[src/rtl/enemy_wave_scheduler.sv]
// Enemy wave scheduler: walks the active level's spawn queue ROM, waits for each
// entry's timestamp against a frame-driven game timer, picks the lowest free
// enemy slot and hands the spawn to the engine over a valid/ready handshake.
module enemy_wave_scheduler #(
   parameter int QUEUE_DEPTH = 64,
   parameter int ADDR_W      = 6,
   parameter int SLOT_CNT    = 8,
   parameter int TS_W        = 12
) (
   input  logic                clk,
   input  logic                rst,
   input  logic                frame_tick,
   input  logic                level_start,
   input  logic [1:0]          level,
   input  logic                pause,
   input  logic [SLOT_CNT-1:0] slot_exist,
   output logic                q_rd_en,
   output logic [ADDR_W+1:0]   q_addr,
   input  logic [TS_W+2:0]     q_data,
   output logic                spawn_valid,
   output logic [2:0]          spawn_slot,
   output logic [2:0]          spawn_type,
   input  logic                spawn_ready,
   output logic [TS_W-1:0]     game_time,
   output logic [ADDR_W:0]     spawned_cnt,
   output logic                queue_done,
   output logic                busy
);

   localparam logic [2:0] S_IDLE      = 3'd0;
   localparam logic [2:0] S_FETCH     = 3'd1;
   localparam logic [2:0] S_WAIT_DATA = 3'd2;
   localparam logic [2:0] S_WAIT_TIME = 3'd3;
   localparam logic [2:0] S_FIND_SLOT = 3'd4;
   localparam logic [2:0] S_SPAWN     = 3'd5;
   localparam logic [2:0] S_DONE      = 3'd6;

   localparam logic [TS_W-1:0]   TS_MAX   = '1;
   localparam logic [ADDR_W:0]   CNT_MAX  = (ADDR_W+1)'(QUEUE_DEPTH);
   localparam logic [ADDR_W-1:0] IDX_LAST = ADDR_W'(QUEUE_DEPTH - 1);

   logic [2:0]        state;
   logic [1:0]        bank;
   logic [ADDR_W-1:0] index;
   logic [TS_W-1:0]   entry_ts;
   logic [2:0]        entry_type;
   logic              free_found;
   logic [2:0]        free_idx;
   logic              start_ok;

   // level 0 is not a playable level, so its start pulse is dropped
   assign start_ok    = level_start && (level != 2'd0);

   assign q_rd_en     = (state == S_FETCH);
   assign q_addr      = {bank, index};
   assign spawn_valid = (state == S_SPAWN);
   assign queue_done  = (state == S_DONE);
   assign busy        = (state != S_IDLE) && (state != S_DONE);

   // lowest-index free slot; scan downward so the lowest zero wins
   always_comb begin
      free_found = 1'b0;
      free_idx   = 3'd0;
      for (int i = SLOT_CNT-1; i >= 0; i--) begin
         if (!slot_exist[i]) begin
            free_found = 1'b1;
            free_idx   = 3'(i);
         end
      end
   end

   // queue walk / spawn handshake state machine
   always_ff @(posedge clk or posedge rst) begin
      if (rst) begin
         state       <= S_IDLE;
         bank        <= 2'd0;
         index       <= '0;
         entry_ts    <= '0;
         entry_type  <= 3'd0;
         spawn_slot  <= 3'd0;
         spawn_type  <= 3'd0;
         spawned_cnt <= '0;
      end else if (start_ok) begin
         // restart wins over everything, including a pending request
         bank        <= level - 2'd1;
         index       <= '0;
         spawned_cnt <= '0;
         state       <= S_FETCH;
      end else begin
         case (state)
            S_FETCH: state <= S_WAIT_DATA;
            S_WAIT_DATA: begin
               entry_ts   <= q_data[TS_W+2:3];
               entry_type <= q_data[2:0];
               state      <= S_WAIT_TIME;
            end
            S_WAIT_TIME: begin
               if (entry_type == 3'd0)
                  state <= S_DONE;
               else if ((game_time >= entry_ts) && !pause)
                  state <= S_FIND_SLOT;
            end
            S_FIND_SLOT: begin
               // a full slot table stalls the queue rather than dropping entries
               if (!pause && free_found) begin
                  spawn_slot <= free_idx;
                  spawn_type <= entry_type;
                  state      <= S_SPAWN;
               end
            end
            S_SPAWN: begin
               if (spawn_ready) begin
                  if (spawned_cnt != CNT_MAX)
                     spawned_cnt <= spawned_cnt + 1'b1;
                  if (index == IDX_LAST) begin
                     state <= S_DONE;
                  end else begin
                     index <= index + 1'b1;
                     state <= S_FETCH;
                  end
               end
            end
            S_IDLE, S_DONE: state <= state;
            default: state <= S_IDLE;
         endcase
      end
   end

   // game timer: counts unpaused frames once a level is running, saturating
   always_ff @(posedge clk or posedge rst) begin
      if (rst)
         game_time <= '0;
      else if (start_ok)
         game_time <= '0;
      else if (frame_tick && !pause && (state != S_IDLE) && (game_time != TS_MAX))
         game_time <= game_time + 1'b1;
   end

endmodule

[config.mk]
export PLATFORM = ihp-sg13g2
export DESIGN_NAME = enemy_wave_scheduler
export DESIGN_NICKNAME = d
export VERILOG_FILES = /design/src/rtl/enemy_wave_scheduler.sv
export SDC_FILE = /design/constraint.sdc
export NUM_CORES = 1
export LEC_CHECK = 0
export BUFFER_PORTS_ARGS = -buffer_cell sg13g2_buf_4
export CORE_ASPECT_RATIO = 1.75
export CORE_UTILIZATION = 28
export CTS_BUF_LIST = sg13g2_buf_8
export CTS_CLUSTER_DIAMETER = 100
export DETAILED_ROUTE_END_ITERATION = 12
export MAX_ROUTING_LAYER = Metal4
export PLACE_DENSITY = 0.44
export SETUP_SLACK_MARGIN = 0.2
export SYNTH_ARGS = -nofsm -noshare
export SYNTH_HDL_FRONTEND = slang
export SYNTH_SLANG_ARGS = --single-unit
[constraint.sdc]
create_clock -name clk -period 1.65 [get_ports clk]
set_clock_uncertainty 0.1 [all_clocks]
set_input_delay 0.2475 -clock clk [delete_from_list [all_inputs] [get_ports clk]]
set_output_delay 0.2475 -clock clk [all_outputs]
set_load 0.02 [all_outputs]
==> results.txt, run 1 <==
----------------------------------------------------
[Synth]
  Post-synth net total ... 308
  Xor and xnor fraction of the mapped netlist area ... 5.90%
  Dominant combinational cell family by area after synthesis ... simple AND/OR/NAND/NOR gates
  Netlist area before placement ... 4920 um^2
  Number of library cell types mapped by synthesis ... 35
  Most common flop cell mapped by yosys ... sg13g2_dfrbpq_1
  Sequential element share of the synthesized area ... 50.8%
  Synthesized-area fraction occupied by ao, oa, aoi and oai cells ... 8.30%
  Share of cell area taken by muxes after synthesis ... 6.64%
  Instance count of the mapped netlist ... 277
  Seq cells post-synth ... 51
  Yosys synthesis warning count ... 1
  Simple-Gate Fraction of Synth Area ... 23.6%
  Average footprint of a synthesized cell ... 17.8 um^2

[Pwr]
  Internal power component ... 2.95 mW
  Max VDD drop ... 4880 uV
  Final total power ... 3.83 mW
  Reg power frac ... 58.6%
  Leakage power summed over all cells ... 725 nW
  Switching power of the nets ... 878 uW
  Power share of the combinational group ... 22.1%
  Sw frac ... 22.9%
  Clk pwr share ... 19.2%
  Power density of the placed cells ... 617 nW/um^2

[Critical path]
  Largest fanout on the critical path ... 6
  Crit path buffers/inverters ... 0
  Top cell family by delay on the critical path ... simple AND/OR/NAND/NOR gates
  CP endpoint kind ... register
  Crit Path Class ... register to register
  Arr. time, crit path ... 1.32 ns
  Critical Path Slowest Stage Cell ... sg13g2_dfrbpq_1
  Delay of the slowest cell on the worst path ... 0.28 ns
  Launching point of the worst reg2reg path ... game_time[2]
  Kind of start point of the critical path ... register
  Critical path required time ... 1.61 ns
  Cells traversed along the worst timing path ... nand3_1, nor4_2, nor3_2, and3_1, xnor2_1, nor2_1
  Launching instance or port of the critical path ... game_time[2]

[Outcome]
  Outcome ... completed

[Finish]
  Most used cells in the layout excluding fill and tap cells ... 68 x sg13g2_buf_4, 51 x sg13g2_dfrbpq_1, 33 x sg13g2_nor2_1
  Layout cell share with drive strength beyond 1 ... 25.4%
  Most frequent standard cell in the layout excluding fill and tap cells ... sg13g2_buf_4
  Final core area utilization ... 35.8%
  Antenna diode count ... 0
  Post-synthesis to final-layout area growth ... 26.2%
  Final #Nets ... 402

[CTS]
  Library cell used as clock root buffer ... sg13g2_buf_8
  Clock sink count ... 51
  H-tree Lvls ... 3
  Clock network latency to the later pin of the worst-skew pair ... 0.18 ns
  CTS tree ... built
  Buffer levels on the longest clock path ... 2
  Clock-pin transition on the worst setup and hold timing paths ... 0.03 ns
  Number of buffers inserted during clock tree synthesis ... 9

[STA]
  Pins over their fanout limit ... 0
  Shortest clock period the worst path allows after layout ... 1.36 ns
  Slew Viols, Final ... 0
  Number of endpoints with negative hold slack in the final report ... 0
  Max Clk Rate ... 736 MHz
  RSZ-0062 raised after global routing ... false
  # setup viols final ... 0
  Aggregate negative setup slack ... 0 ns
  Least-Margin Pin Slew ... 0.355 ns
  Slew headroom ... 85.8%
  Ratio of final minimum period to clock period ... 82.3%

[Route]
  DR pass1 iterations ... 4
  DRT iter0 DRCs ... 78
  Antenna Nets Post-Route ... 0
  Via/cell ratio ... 5.88
  DRC violation count after routing ... 0
  Vias ... 2198
  Final routed wirelength across all metal layers ... 11.1 mm
  Detailed-route wire length per cell ... 29.8 um

[Placed design]
  GP Congestion ... 0.637
  # port buffers ... 67
  DPL Wire Length ... 9.10 mm

[Floorplan]
  Tap cells ... 0
  Chip width ... 135 um
  Initial core utilization ... 28.3%
  Number of rows in the core area ... 46
  Die span in y ... 210 um
  Placeable Area ... 17400 um^2
  Die Footprint ... 28400 um^2
  IO Count ... 68

[GRT]
  Largest net degree at the start of global routing ... 9
  Number of global-route vias before repair ... 2307
  Total congestion overflow ... 0
  Antenna violations before repair ... 0
  Total Routing Usage GR ... 7.72%
  Global-route wire length before repair ... 16.9 mm

[Hold path]
  Min-Delay Startpoint ... level[0]
  Tightest Hold Check Type ... primary input to register

[Job]
  MaxCap Viol Count ... 0

----------------------------------------------------
[sequential cells by signal (all words and copies together), names as in the netlist]
signal	flops
spawn_slot	3
state	3
bank	2
spawn_type	3
index	6
spawned_cnt	7
entry_type	3
game_time	12
entry_ts	12
[what timing repair did]
item | 4_1_cts | 5_1_grt
hold buffers | 0 | 0
resized for setup | 0 | 1
setup endpoints to repair | 1 | 10
setup buffers | 0 | 3
pin swaps | 0 | 2
[layer usage]
layer   part of all wire (%)  global-route usage (%)  wire [um]
Metal2                    61                    15.6       6770
Metal3                    37                    7.63       4140
Metal5                     0                       -          0
Metal4                   2.2                       0        241
[path summary, 6_finish.rpt]
kind,slack (ns),cells after the start,to
max in group asynchronous,0.77,4,entry_ts[1]
min in group asynchronous,0.36,2,entry_ts[8]
min reg2reg,0.18,2,bank[0]
min,0.13,2,bank[0]
max,0.29,6,game_time[5]
max reg2reg,0.29,6,game_time[5]
[synthesized netlist by cell type, types with 2 or more instances]
| library cell | count | area [um^2] |
|---|---|---|
| sg13g2_and3_1 | 4 | 50.8 |
| sg13g2_dfrbpq_1 | 51 | 2500 |
| sg13g2_nor2b_1 | 11 | 99.8 |
| sg13g2_nand2_1 | 16 | 116 |
| sg13g2_nand2b_1 | 6 | 54.4 |
| sg13g2_nor4_1 | 4 | 43.5 |
| sg13g2_nor3_1 | 6 | 54.4 |
| sg13g2_nor4_2 | 5 | 109 |
| sg13g2_nor2b_2 | 2 | 25.4 |
| sg13g2_o21ai_1 | 17 | 154 |
| sg13g2_and2_1 | 3 | 27.2 |
| sg13g2_xnor2_1 | 10 | 145 |
| sg13g2_mux2_1 | 18 | 327 |
| sg13g2_and4_1 | 2 | 29.0 |
| sg13g2_inv_1 | 18 | 98.0 |
| sg13g2_a221oi_1 | 6 | 87.1 |
| sg13g2_xor2_1 | 10 | 145 |
| sg13g2_nand3b_1 | 4 | 50.8 |
| sg13g2_buf_1 | 4 | 29.0 |
| sg13g2_nand4_1 | 5 | 54.4 |
| sg13g2_a21o_1 | 3 | 38.1 |
| sg13g2_nand3_1 | 14 | 127 |
| sg13g2_a21oi_1 | 13 | 118 |
| sg13g2_buf_8 | 2 | 47.2 |
| sg13g2_nor2_1 | 33 | 240 |
[metrics by stage]
stage                     std cells  setup slack (ns)  cell area [um^2]  hold slack [ns]
after floorplan                 277             0.202              4920            0.197
after global placement          357             0.177              5940            0.177
after detailed placement        357             0.134              5940            0.178
after CTS                       371             0.196              6180            0.123
after global routing            374             0.213              6210            0.112
final                           374             0.292              6210            0.132
[layout make-up]
type / instances / area [um^2]
Clock buffer: 9 / 212
Clock inverter: 5 / 27.2
Fill cell: 1152 / 11100
Inverter: 19 / 105
Multi-Input combinational cell: 199 / 2190
Sequential cell: 51 / 2500
Timing Repair Buffer: 91 / 1180
[power by group through the flow]
stage | Clock (mW) | Sequential, mW | Combinational (mW)
6_report | 0.737 | 2.25 | 0.849
5_1_grt | 0.808 | 2.28 | 0.937
4_1_cts | 0.764 | 2.25 | 0.853
3_5_place_dp | 0 | 2.27 | 0.848
3_3_place_gp | 0 | 2.27 | 0.851
2_1_floorplan | 0 | 2.25 | 0.589
[kinds of logic (layout without fill, tap and decap cells)]
family | after synthesis | after routing
compound gates | 40 | 40
xor+xnor | 20 | 20
buf+inv | 27 | 124
flops | 51 | 51
mux | 18 | 18
simple gates | 121 | 121
(Power assumes the default switching activity.)
==> run 2, diff against run 1 <==
==> constraint.sdc (replaced) <==
create_clock -name clk -period 1.3 [get_ports clk]
set_clock_uncertainty 0.1 [all_clocks]
set_input_delay 0.195 -clock clk [delete_from_list [all_inputs] [get_ports clk]]
set_output_delay 0.195 -clock clk [all_outputs]
set_load 0.02 [all_outputs]
==> results.txt, run 2 (same netlist as run 1, synthesis figures left out) <==
----------------------------------------------------
[Outcome]
  Outcome ... completed

[STA]
  RSZ-0062 raised after global routing ... true
  Slew headroom ... 89.8% (+4.0 points)
  Max Clk Rate ... 821 MHz
  Slew Viols, Final ... 0 (unchanged)
  Least-Margin Pin Slew ... 0.255 ns (-0.100 ns)
  Ratio of final minimum period to clock period ... 93.7%
  # setup viols final ... 0 (unchanged)
  Aggregate negative setup slack ... 0 ns (unchanged)
  Number of endpoints with negative hold slack in the final report ... 0 (unchanged)
  Pins over their fanout limit ... 0 (unchanged)
  Shortest clock period the worst path allows after layout ... 1.22 ns
  Fin worst setup slack ... 0.0825 ns (-0.210 ns)

[Floorplan]
  Number of rows in the core area ... 46 (unchanged)
  Die Footprint ... 28400 um^2 (unchanged)
  Placeable Area ... 17400 um^2 (unchanged)
  Chip width ... 135 um (unchanged)
  IO Count ... 68 (unchanged)
  Tap cells ... 0 (unchanged)
  Initial core utilization ... 28.3% (unchanged)
  Die span in y ... 210 um (unchanged)

[Critical path]
  Critical Path Slowest Stage Cell ... sg13g2_dfrbpq_2
  Arr. time, crit path ... 0.92 ns (-0.40 ns)
  Delay of the slowest cell on the worst path ... 0.20 ns (-0.08 ns)
  CP dominant cell by count ... sg13g2_buf_4
  Top cell family by delay on the critical path ... buffers and inverters
  Crit Path Class ... register to output pin
  Kind of start point of the critical path ... register
  Largest fanout on the critical path ... 6 (unchanged)
  CP endpoint kind ... output pin
  Cells traversed along the worst timing path ... buf_4, buf_8, nor2b_2, buf_1, or3_1, buf_4
  Crit path buffers/inverters ... 4 (+4)
  Critical path required time ... 1.00 ns (-0.61 ns)

[GRT]
  Number of global-route vias before repair ... 2553 (+11%)
  Total Routing Usage GR ... 8.31% (+0.59 points)
  Total congestion overflow ... 0 (unchanged)
  Metal3 routing resource usage after global routing ... 7.66% (+0.025 points)
  Global-route wire length before repair ... 18.1 mm (+7.3%)
  Busiest metal layer after global routing ... Metal2
  Antenna violations before repair ... 0 (unchanged)
  GR Util Metal2 ... 17.4% (+1.9 points)
  Global-route track usage on Metal4 ... 0% (unchanged)
  Largest net degree at the start of global routing ... 9 (unchanged)

[Finish]
  Final #Nets ... 467 (+16%)
  Layout cell share with drive strength beyond 1 ... 34.0% (+8.6 points)
  Most frequent standard cell in the layout excluding fill and tap cells ... sg13g2_buf_4
  Antenna diode count ... 0 (unchanged)
  Most used cells in the layout excluding fill and tap cells ... 69 x sg13g2_buf_4, 65 x sg13g2_buf_1, 35 x sg13g2_dfrbpq_1
  Biggest registers after layout ... entry_ts x12, game_time x12, spawned_cnt x7
  Count of filler cells inserted in the layout ... 1107 (-3.9%)
  Post-synthesis to final-layout area growth ... 41.9%
  Final non-filler cell total ... 441 (+18%)
  Final core area utilization ... 40.2% (+4.5 points)

[CTS]
  Number of hold buffers added after cts ... 0 (unchanged)
  Clock-pin transition on the worst setup and hold timing paths ... 0.03 ns (about the same)
  H-tree Lvls ... 3 (unchanged)
  CTS tree ... built
  Library cell used as clock root buffer ... sg13g2_buf_8
  Number of buffers inserted during clock tree synthesis ... 9 (unchanged)
  Clock sink count ... 51 (unchanged)
  Clock network latency to the later pin of the worst-skew pair ... 0.18 ns (about the same)
  Buffer levels on the longest clock path ... 2 (unchanged)

[Route]
  DR pass1 iterations ... 4 (unchanged)
  Final routed wirelength across all metal layers ... 12.1 mm (+8.3%)
  Detailed-route wire length per cell ... 27.4 um (-8.1%)
  DRC violation count after routing ... 0 (unchanged)
  Vias ... 2474 (+13%)
  DRT iter0 DRCs ... 94 (+21%)
  Antenna Nets Post-Route ... 0 (unchanged)
  Via/cell ratio ... 5.61 (-4.5%)

[Pwr]
  Leakage power summed over all cells ... 690 nW (-4.8%)
  Power density of the placed cells ... 744 nW/um^2 (+21%)
  Max VDD drop ... 5630 uV (+15%)

[Placed design]
  GP Congestion ... 0.629 (-1.2%)
  # port buffers ... 67 (unchanged)
  Post-placement worst setup slack ... -0.0556 ns (-0.189 ns)
  DPL Wire Length ... 9.26 mm (+1.8%)
  Post-placement cell count ... 380 (+6.4%)

[Job]
  MaxCap Viol Count ... 0 (unchanged)

[Hold path]
  Tightest Hold Check Type ... primary input to register

----------------------------------------------------
[run 2: cell types whose count changed in the layout (fill, tap and decap cells not counted), moves of 3 or more]
cell,change
sg13g2_buf_8,+6
sg13g2_nor2_1,-4
sg13g2_nor3_2,+3
sg13g2_nand2_1,-6
sg13g2_nor2_2,+4
sg13g2_nand2_2,+6
sg13g2_nor3_1,-3
sg13g2_dfrbpq_1,-16
sg13g2_buf_1,+47
sg13g2_nor2b_2,+3
sg13g2_nor2b_1,-3
sg13g2_buf_2,+10
sg13g2_dfrbpq_2,+16
[run 2: worst paths after layout]
kind | startpoint | cells after the start | to | slack, ns
max in group asynchronous | rst | 3 | spawned_cnt[6] | 0.56
setup / recovery | state[1] | 6 | busy | 0.08
min in group asynchronous | rst | 2 | entry_ts[3] | 0.21
hold / removal | level[0] | 2 | bank[0] | 0.07
hold reg to reg | spawn_slot[2] | 2 | spawn_slot[2] | 0.19
setup reg to reg | state[1] | 8 | index[4] | 0.09
[run 2: repair_timing]
item / CTS / global route
pin swaps: 19 / 18
setup buffers: 31 / 14
cloned: 0 / 0
setup endpoints to repair: 50 / 51
gates resized for setup: 31 / 13
[run 2: final cells by class]
| class | count | area, um^2 | share of cell area, % |
|---|---|---|---|
| clock buffers | 9 | 212 | 3.04 |
| clock inverters | 7 | 38.1 | 0.546 |
| inverters | 19 | 107 | 1.53 |
| multi-input cells | 199 | 2290 | 32.8 |
| flip-flops and latches | 51 | 2530 | 36.2 |
| repair buffers | 156 | 1810 | 25.9 |
[run 2: power by group]
part,switching [mW],total [mW],internal [mW]
Clock,0.409,0.935,0.526
Sequential,0.204,2.86,2.65
Combinational,0.585,1.40,0.820
[run 2: worst reg2reg max path, stage by stage, from the launching register on]
cell	delay (ns)
sg13g2_dfrbpq_2	0.19
sg13g2_buf_4	0.08
sg13g2_buf_8	0.08
sg13g2_nor2b_2	0.05
sg13g2_nand3_1	0.11
sg13g2_o21ai_1	0.17
sg13g2_nand3_1	0.13
sg13g2_xor2_1	0.12
sg13g2_nor2_1	0.06
[run 2: stage by stage]
| stage | cell area [um^2] | hold slack, ns | power (mW) |
|---|---|---|---|
| after floorplan | 4960 | 0.167 | 3.61 |
| after global placement | 6180 | 0.176 | 4.03 |
| after detailed placement | 6180 | 0.177 | 4.02 |
| after CTS | 6840 | 0.0542 | 5.17 |
| after global routing | 6980 | 0.0514 | 5.46 |
| final | 6980 | 0.0726 | 5.20 |
[run 2: per-layer routing]
layer,wire (um),share of wire [%]
Metal4,126,1.0
Metal5,0,0
Metal3,4260,35
Metal2,7690,64
==> run 3, diff against run 2 <==
--- a/config.mk
+++ b/config.mk
@@ -7,13 +7,14 @@
 export LEC_CHECK = 0
 export BUFFER_PORTS_ARGS = -buffer_cell sg13g2_buf_4
 export CORE_ASPECT_RATIO = 1.75
+export CORE_MARGIN = 24
 export CORE_UTILIZATION = 28
 export CTS_BUF_LIST = sg13g2_buf_8
 export CTS_CLUSTER_DIAMETER = 100
+export CTS_CLUSTER_SIZE = 4
 export DETAILED_ROUTE_END_ITERATION = 12
 export MAX_ROUTING_LAYER = Metal4
 export PLACE_DENSITY = 0.44
-export SETUP_SLACK_MARGIN = 0.2
 export SYNTH_ARGS = -nofsm -noshare
 export SYNTH_HDL_FRONTEND = slang
 export SYNTH_SLANG_ARGS = --single-unit
==> results.txt, run 3 (same netlist as run 1, synthesis figures left out) <==
----------------------------------------------------
[Outcome]
  Outcome ... completed

[Critical path]
  Delay of the slowest cell on the worst path ... 0.20 ns (about the same)
  Cells traversed along the worst timing path ... buf_4, nor2b_1, buf_1, or3_1, buf_4
  Crit Path Class ... register to output pin
  Top cell family by delay on the critical path ... buffers and inverters
  Kind of start point of the critical path ... register
  Critical Path Slowest Stage Cell ... sg13g2_dfrbpq_2
  Critical path required time ... 1.00 ns (about the same)
  WP depth ... 5 (-1)
  CP dominant cell by count ... sg13g2_buf_4
  Crit path buffers/inverters ... 3 (-1)
  Arr. time, crit path ... 0.94 ns (+0.02 ns)
  Number of cells on the worst reg-to-reg path ... 6 (-2)
  CP endpoint kind ... output pin
  Largest fanout on the critical path ... 6 (unchanged)

[Pwr]
  Max VDD drop ... 8510 uV (+51%)
  Power density of the placed cells ... 758 nW/um^2 (+1.9%)
  Leakage power summed over all cells ... 683 nW (-1.0%)

[GRT]
  Antenna violations before repair ... 0 (unchanged)
  Total Routing Usage GR ... 7.10% (-1.2 points)
  Total congestion overflow ... 0 (unchanged)
  Largest net degree at the start of global routing ... 9 (unchanged)
  Number of global-route vias before repair ... 2446 (-4.2%)
  Global-route wire length before repair ... 18.0 mm (-0.71%)

[CTS]
  Library cell used as clock root buffer ... sg13g2_buf_8
  Buffer levels on the longest clock path ... 2 (unchanged)
  Number of buffers inserted during clock tree synthesis ... 9 (unchanged)
  CTS tree ... built
  Clock network latency to the later pin of the worst-skew pair ... 0.18 ns (about the same)
  Clock-pin transition on the worst setup and hold timing paths ... 0.03 ns (about the same)
  Clock sink count ... 51 (unchanged)
  Number of hold buffers added after cts ... 0 (unchanged)
  H-tree Lvls ... 3 (unchanged)

[STA]
  # setup viols final ... 0 (unchanged)
  Slew headroom ... 85.9% (-3.9 points)
  Ratio of final minimum period to clock period ... 95.4% (+1.7 points)
  RSZ-0062 raised after global routing ... true
  Shortest clock period the worst path allows after layout ... 1.24 ns (+0.0223 ns)
  Fin worst setup slack ... 0.0602 ns (-0.0223 ns)
  Max Clk Rate ... 807 MHz (-1.8%)
  Pins over their fanout limit ... 0 (unchanged)
  Aggregate negative setup slack ... 0 ns (unchanged)
  Least-Margin Pin Slew ... 0.353 ns (+0.0985 ns)
  Slew Viols, Final ... 0 (unchanged)
  Number of endpoints with negative hold slack in the final report ... 0 (unchanged)

[Floorplan]
  IO Count ... 68 (unchanged)
  Chip width ... 148 um (+9.6%)
  Die Footprint ... 33100 um^2 (+16%)
  Tap cells ... 0 (unchanged)
  Number of rows in the core area ... 45 (-2.2%)
  Die span in y ... 223 um (+6.2%)
  Placeable Area ... 17000 um^2 (-2.2%)
  Initial core utilization ... 29.0% (+0.63 points)

[Route]
  Routed wl Metal4 ... 135 um (+7.1%)
  Vias ... 2325 (-6.0%)
  DRT iter0 DRCs ... 136 (+45%)
  Antenna Nets Post-Route ... 0 (unchanged)
  Final routed wirelength across all metal layers ... 11.8 mm (-1.9%)
  DRT Metal2 WL ... 6.95 mm (-9.5%)
  Routed length on Metal3 ... 4.75 mm (+11%)
  Detailed-route wire length per cell ... 28.5 um (+4.2%)
  Via/cell ratio ... 5.60 (-0.13%)
  DRC violation count after routing ... 0 (unchanged)
  DR pass1 iterations ... 4 (unchanged)

[Finish]
  Most used cells in the layout excluding fill and tap cells ... 69 x sg13g2_buf_4, 52 x sg13g2_buf_1, 41 x sg13g2_dfrbpq_1
  Area used by multi-input combinational logic ... 2200 um^2 (-3.6%)
  Count of filler cells inserted in the layout ... 1101 (-0.54%)
  Layout cell share with drive strength beyond 1 ... 28.2% (-5.8 points)
  Most frequent standard cell in the layout excluding fill and tap cells ... sg13g2_buf_4
  Antenna diode count ... 0 (unchanged)
  Post-synthesis to final-layout area growth ... 34.0%
  Final #Nets ... 443 (-5.1%)
  Total area of sequential cells ... 2520 um^2 (-0.43%)
  Biggest registers after layout ... entry_ts x12, game_time x12, spawned_cnt x7

[Job]
  MaxCap Viol Count ... 0 (unchanged)

[Hold path]
  Tightest Hold Check Type ... primary input to register
  Worst hold path depth ... 2 (unchanged)

[Placed design]
  DPL Wire Length ... 9.83 mm (+6.1%)
  Post-placement worst setup slack ... -0.211 ns (-0.155 ns)
  GP Congestion ... 0.635 (+0.87%)
  # port buffers ... 67 (unchanged)

----------------------------------------------------
run 3: cell types whose count changed in the layout (fill, tap and decap cells not counted), sizes merged:
cell,previous run,this run
inv,26,24
buf,165,141
run 3: final timing paths:
path	start	endpoint	slack, ns
setup / recovery	state[1]	busy	0.06
hold / removal	level[0]	bank[0]	0.08
setup reg to reg	game_time[2]	game_time[6]	0.08
hold reg to reg	bank[0]	bank[0]	0.19
max in group asynchronous	rst	game_time[3]	0.61
min in group asynchronous	rst	entry_ts[8]	0.20
run 3: report_power, final:
| part | switching (mW) | internal, mW |
|---|---|---|
| Sequential | 0.202 | 2.66 |
| Clock | 0.408 | 0.521 |
| Combinational | 0.549 | 0.661 |
| Total | 1.16 | 3.84 |
run 3: worst register-to-register path, stage delays in order, from the launching register on:
cell             delay, ns
sg13g2_dfrbpq_1       0.27
sg13g2_nand3_1        0.15
sg13g2_nor4_2         0.22
sg13g2_nor3_2         0.10
sg13g2_nor2b_2        0.10
sg13g2_xnor2_1        0.09
sg13g2_nor2_1         0.06
run 3: cell type report:
class | instances | share of cell area (%)
Clock buffer | 9 | 3.22
Multi-Input combinational cell | 199 | 33.4
Clock inverter | 5 | 0.413
Sequential cell | 51 | 38.2
Inverter | 19 | 1.65
Timing Repair Buffer | 132 | 23.1
run 3: through the flow:
step,instances,power [mW],hold WS [ns],util (%),area (um^2)
2_1_floorplan,277,3.59,0.167,-,4920
3_3_place_gp,394,4.07,0.179,36.8,6250
3_5_place_dp,395,4.06,0.185,36.8,6260
4_1_cts,410,5.02,0.0640,38.3,6510
5_1_grt,415,5.27,0.0595,38.8,6590
6_report,415,5.00,0.0755,38.8,6590
run 3: timing repair:
action	in CTS	in global routing
endpoints found under the setup margin	10	22
pin swaps	3	10
setup buffers	1	5
gates cloned	0	0
resized for setup	2	18
run 3: layer usage:
| metal | share of wire (%) | global-route usage, % | vias up |
|---|---|---|---|
| Metal3 | 40 | 7.41 | 36 |
| Metal2 | 59 | 13.8 | 1014 |
| Metal5 | 0 | - | - |
| Metal4 | 1.1 | 0 | 0 |
| Metal1 | - | - | 1275 |
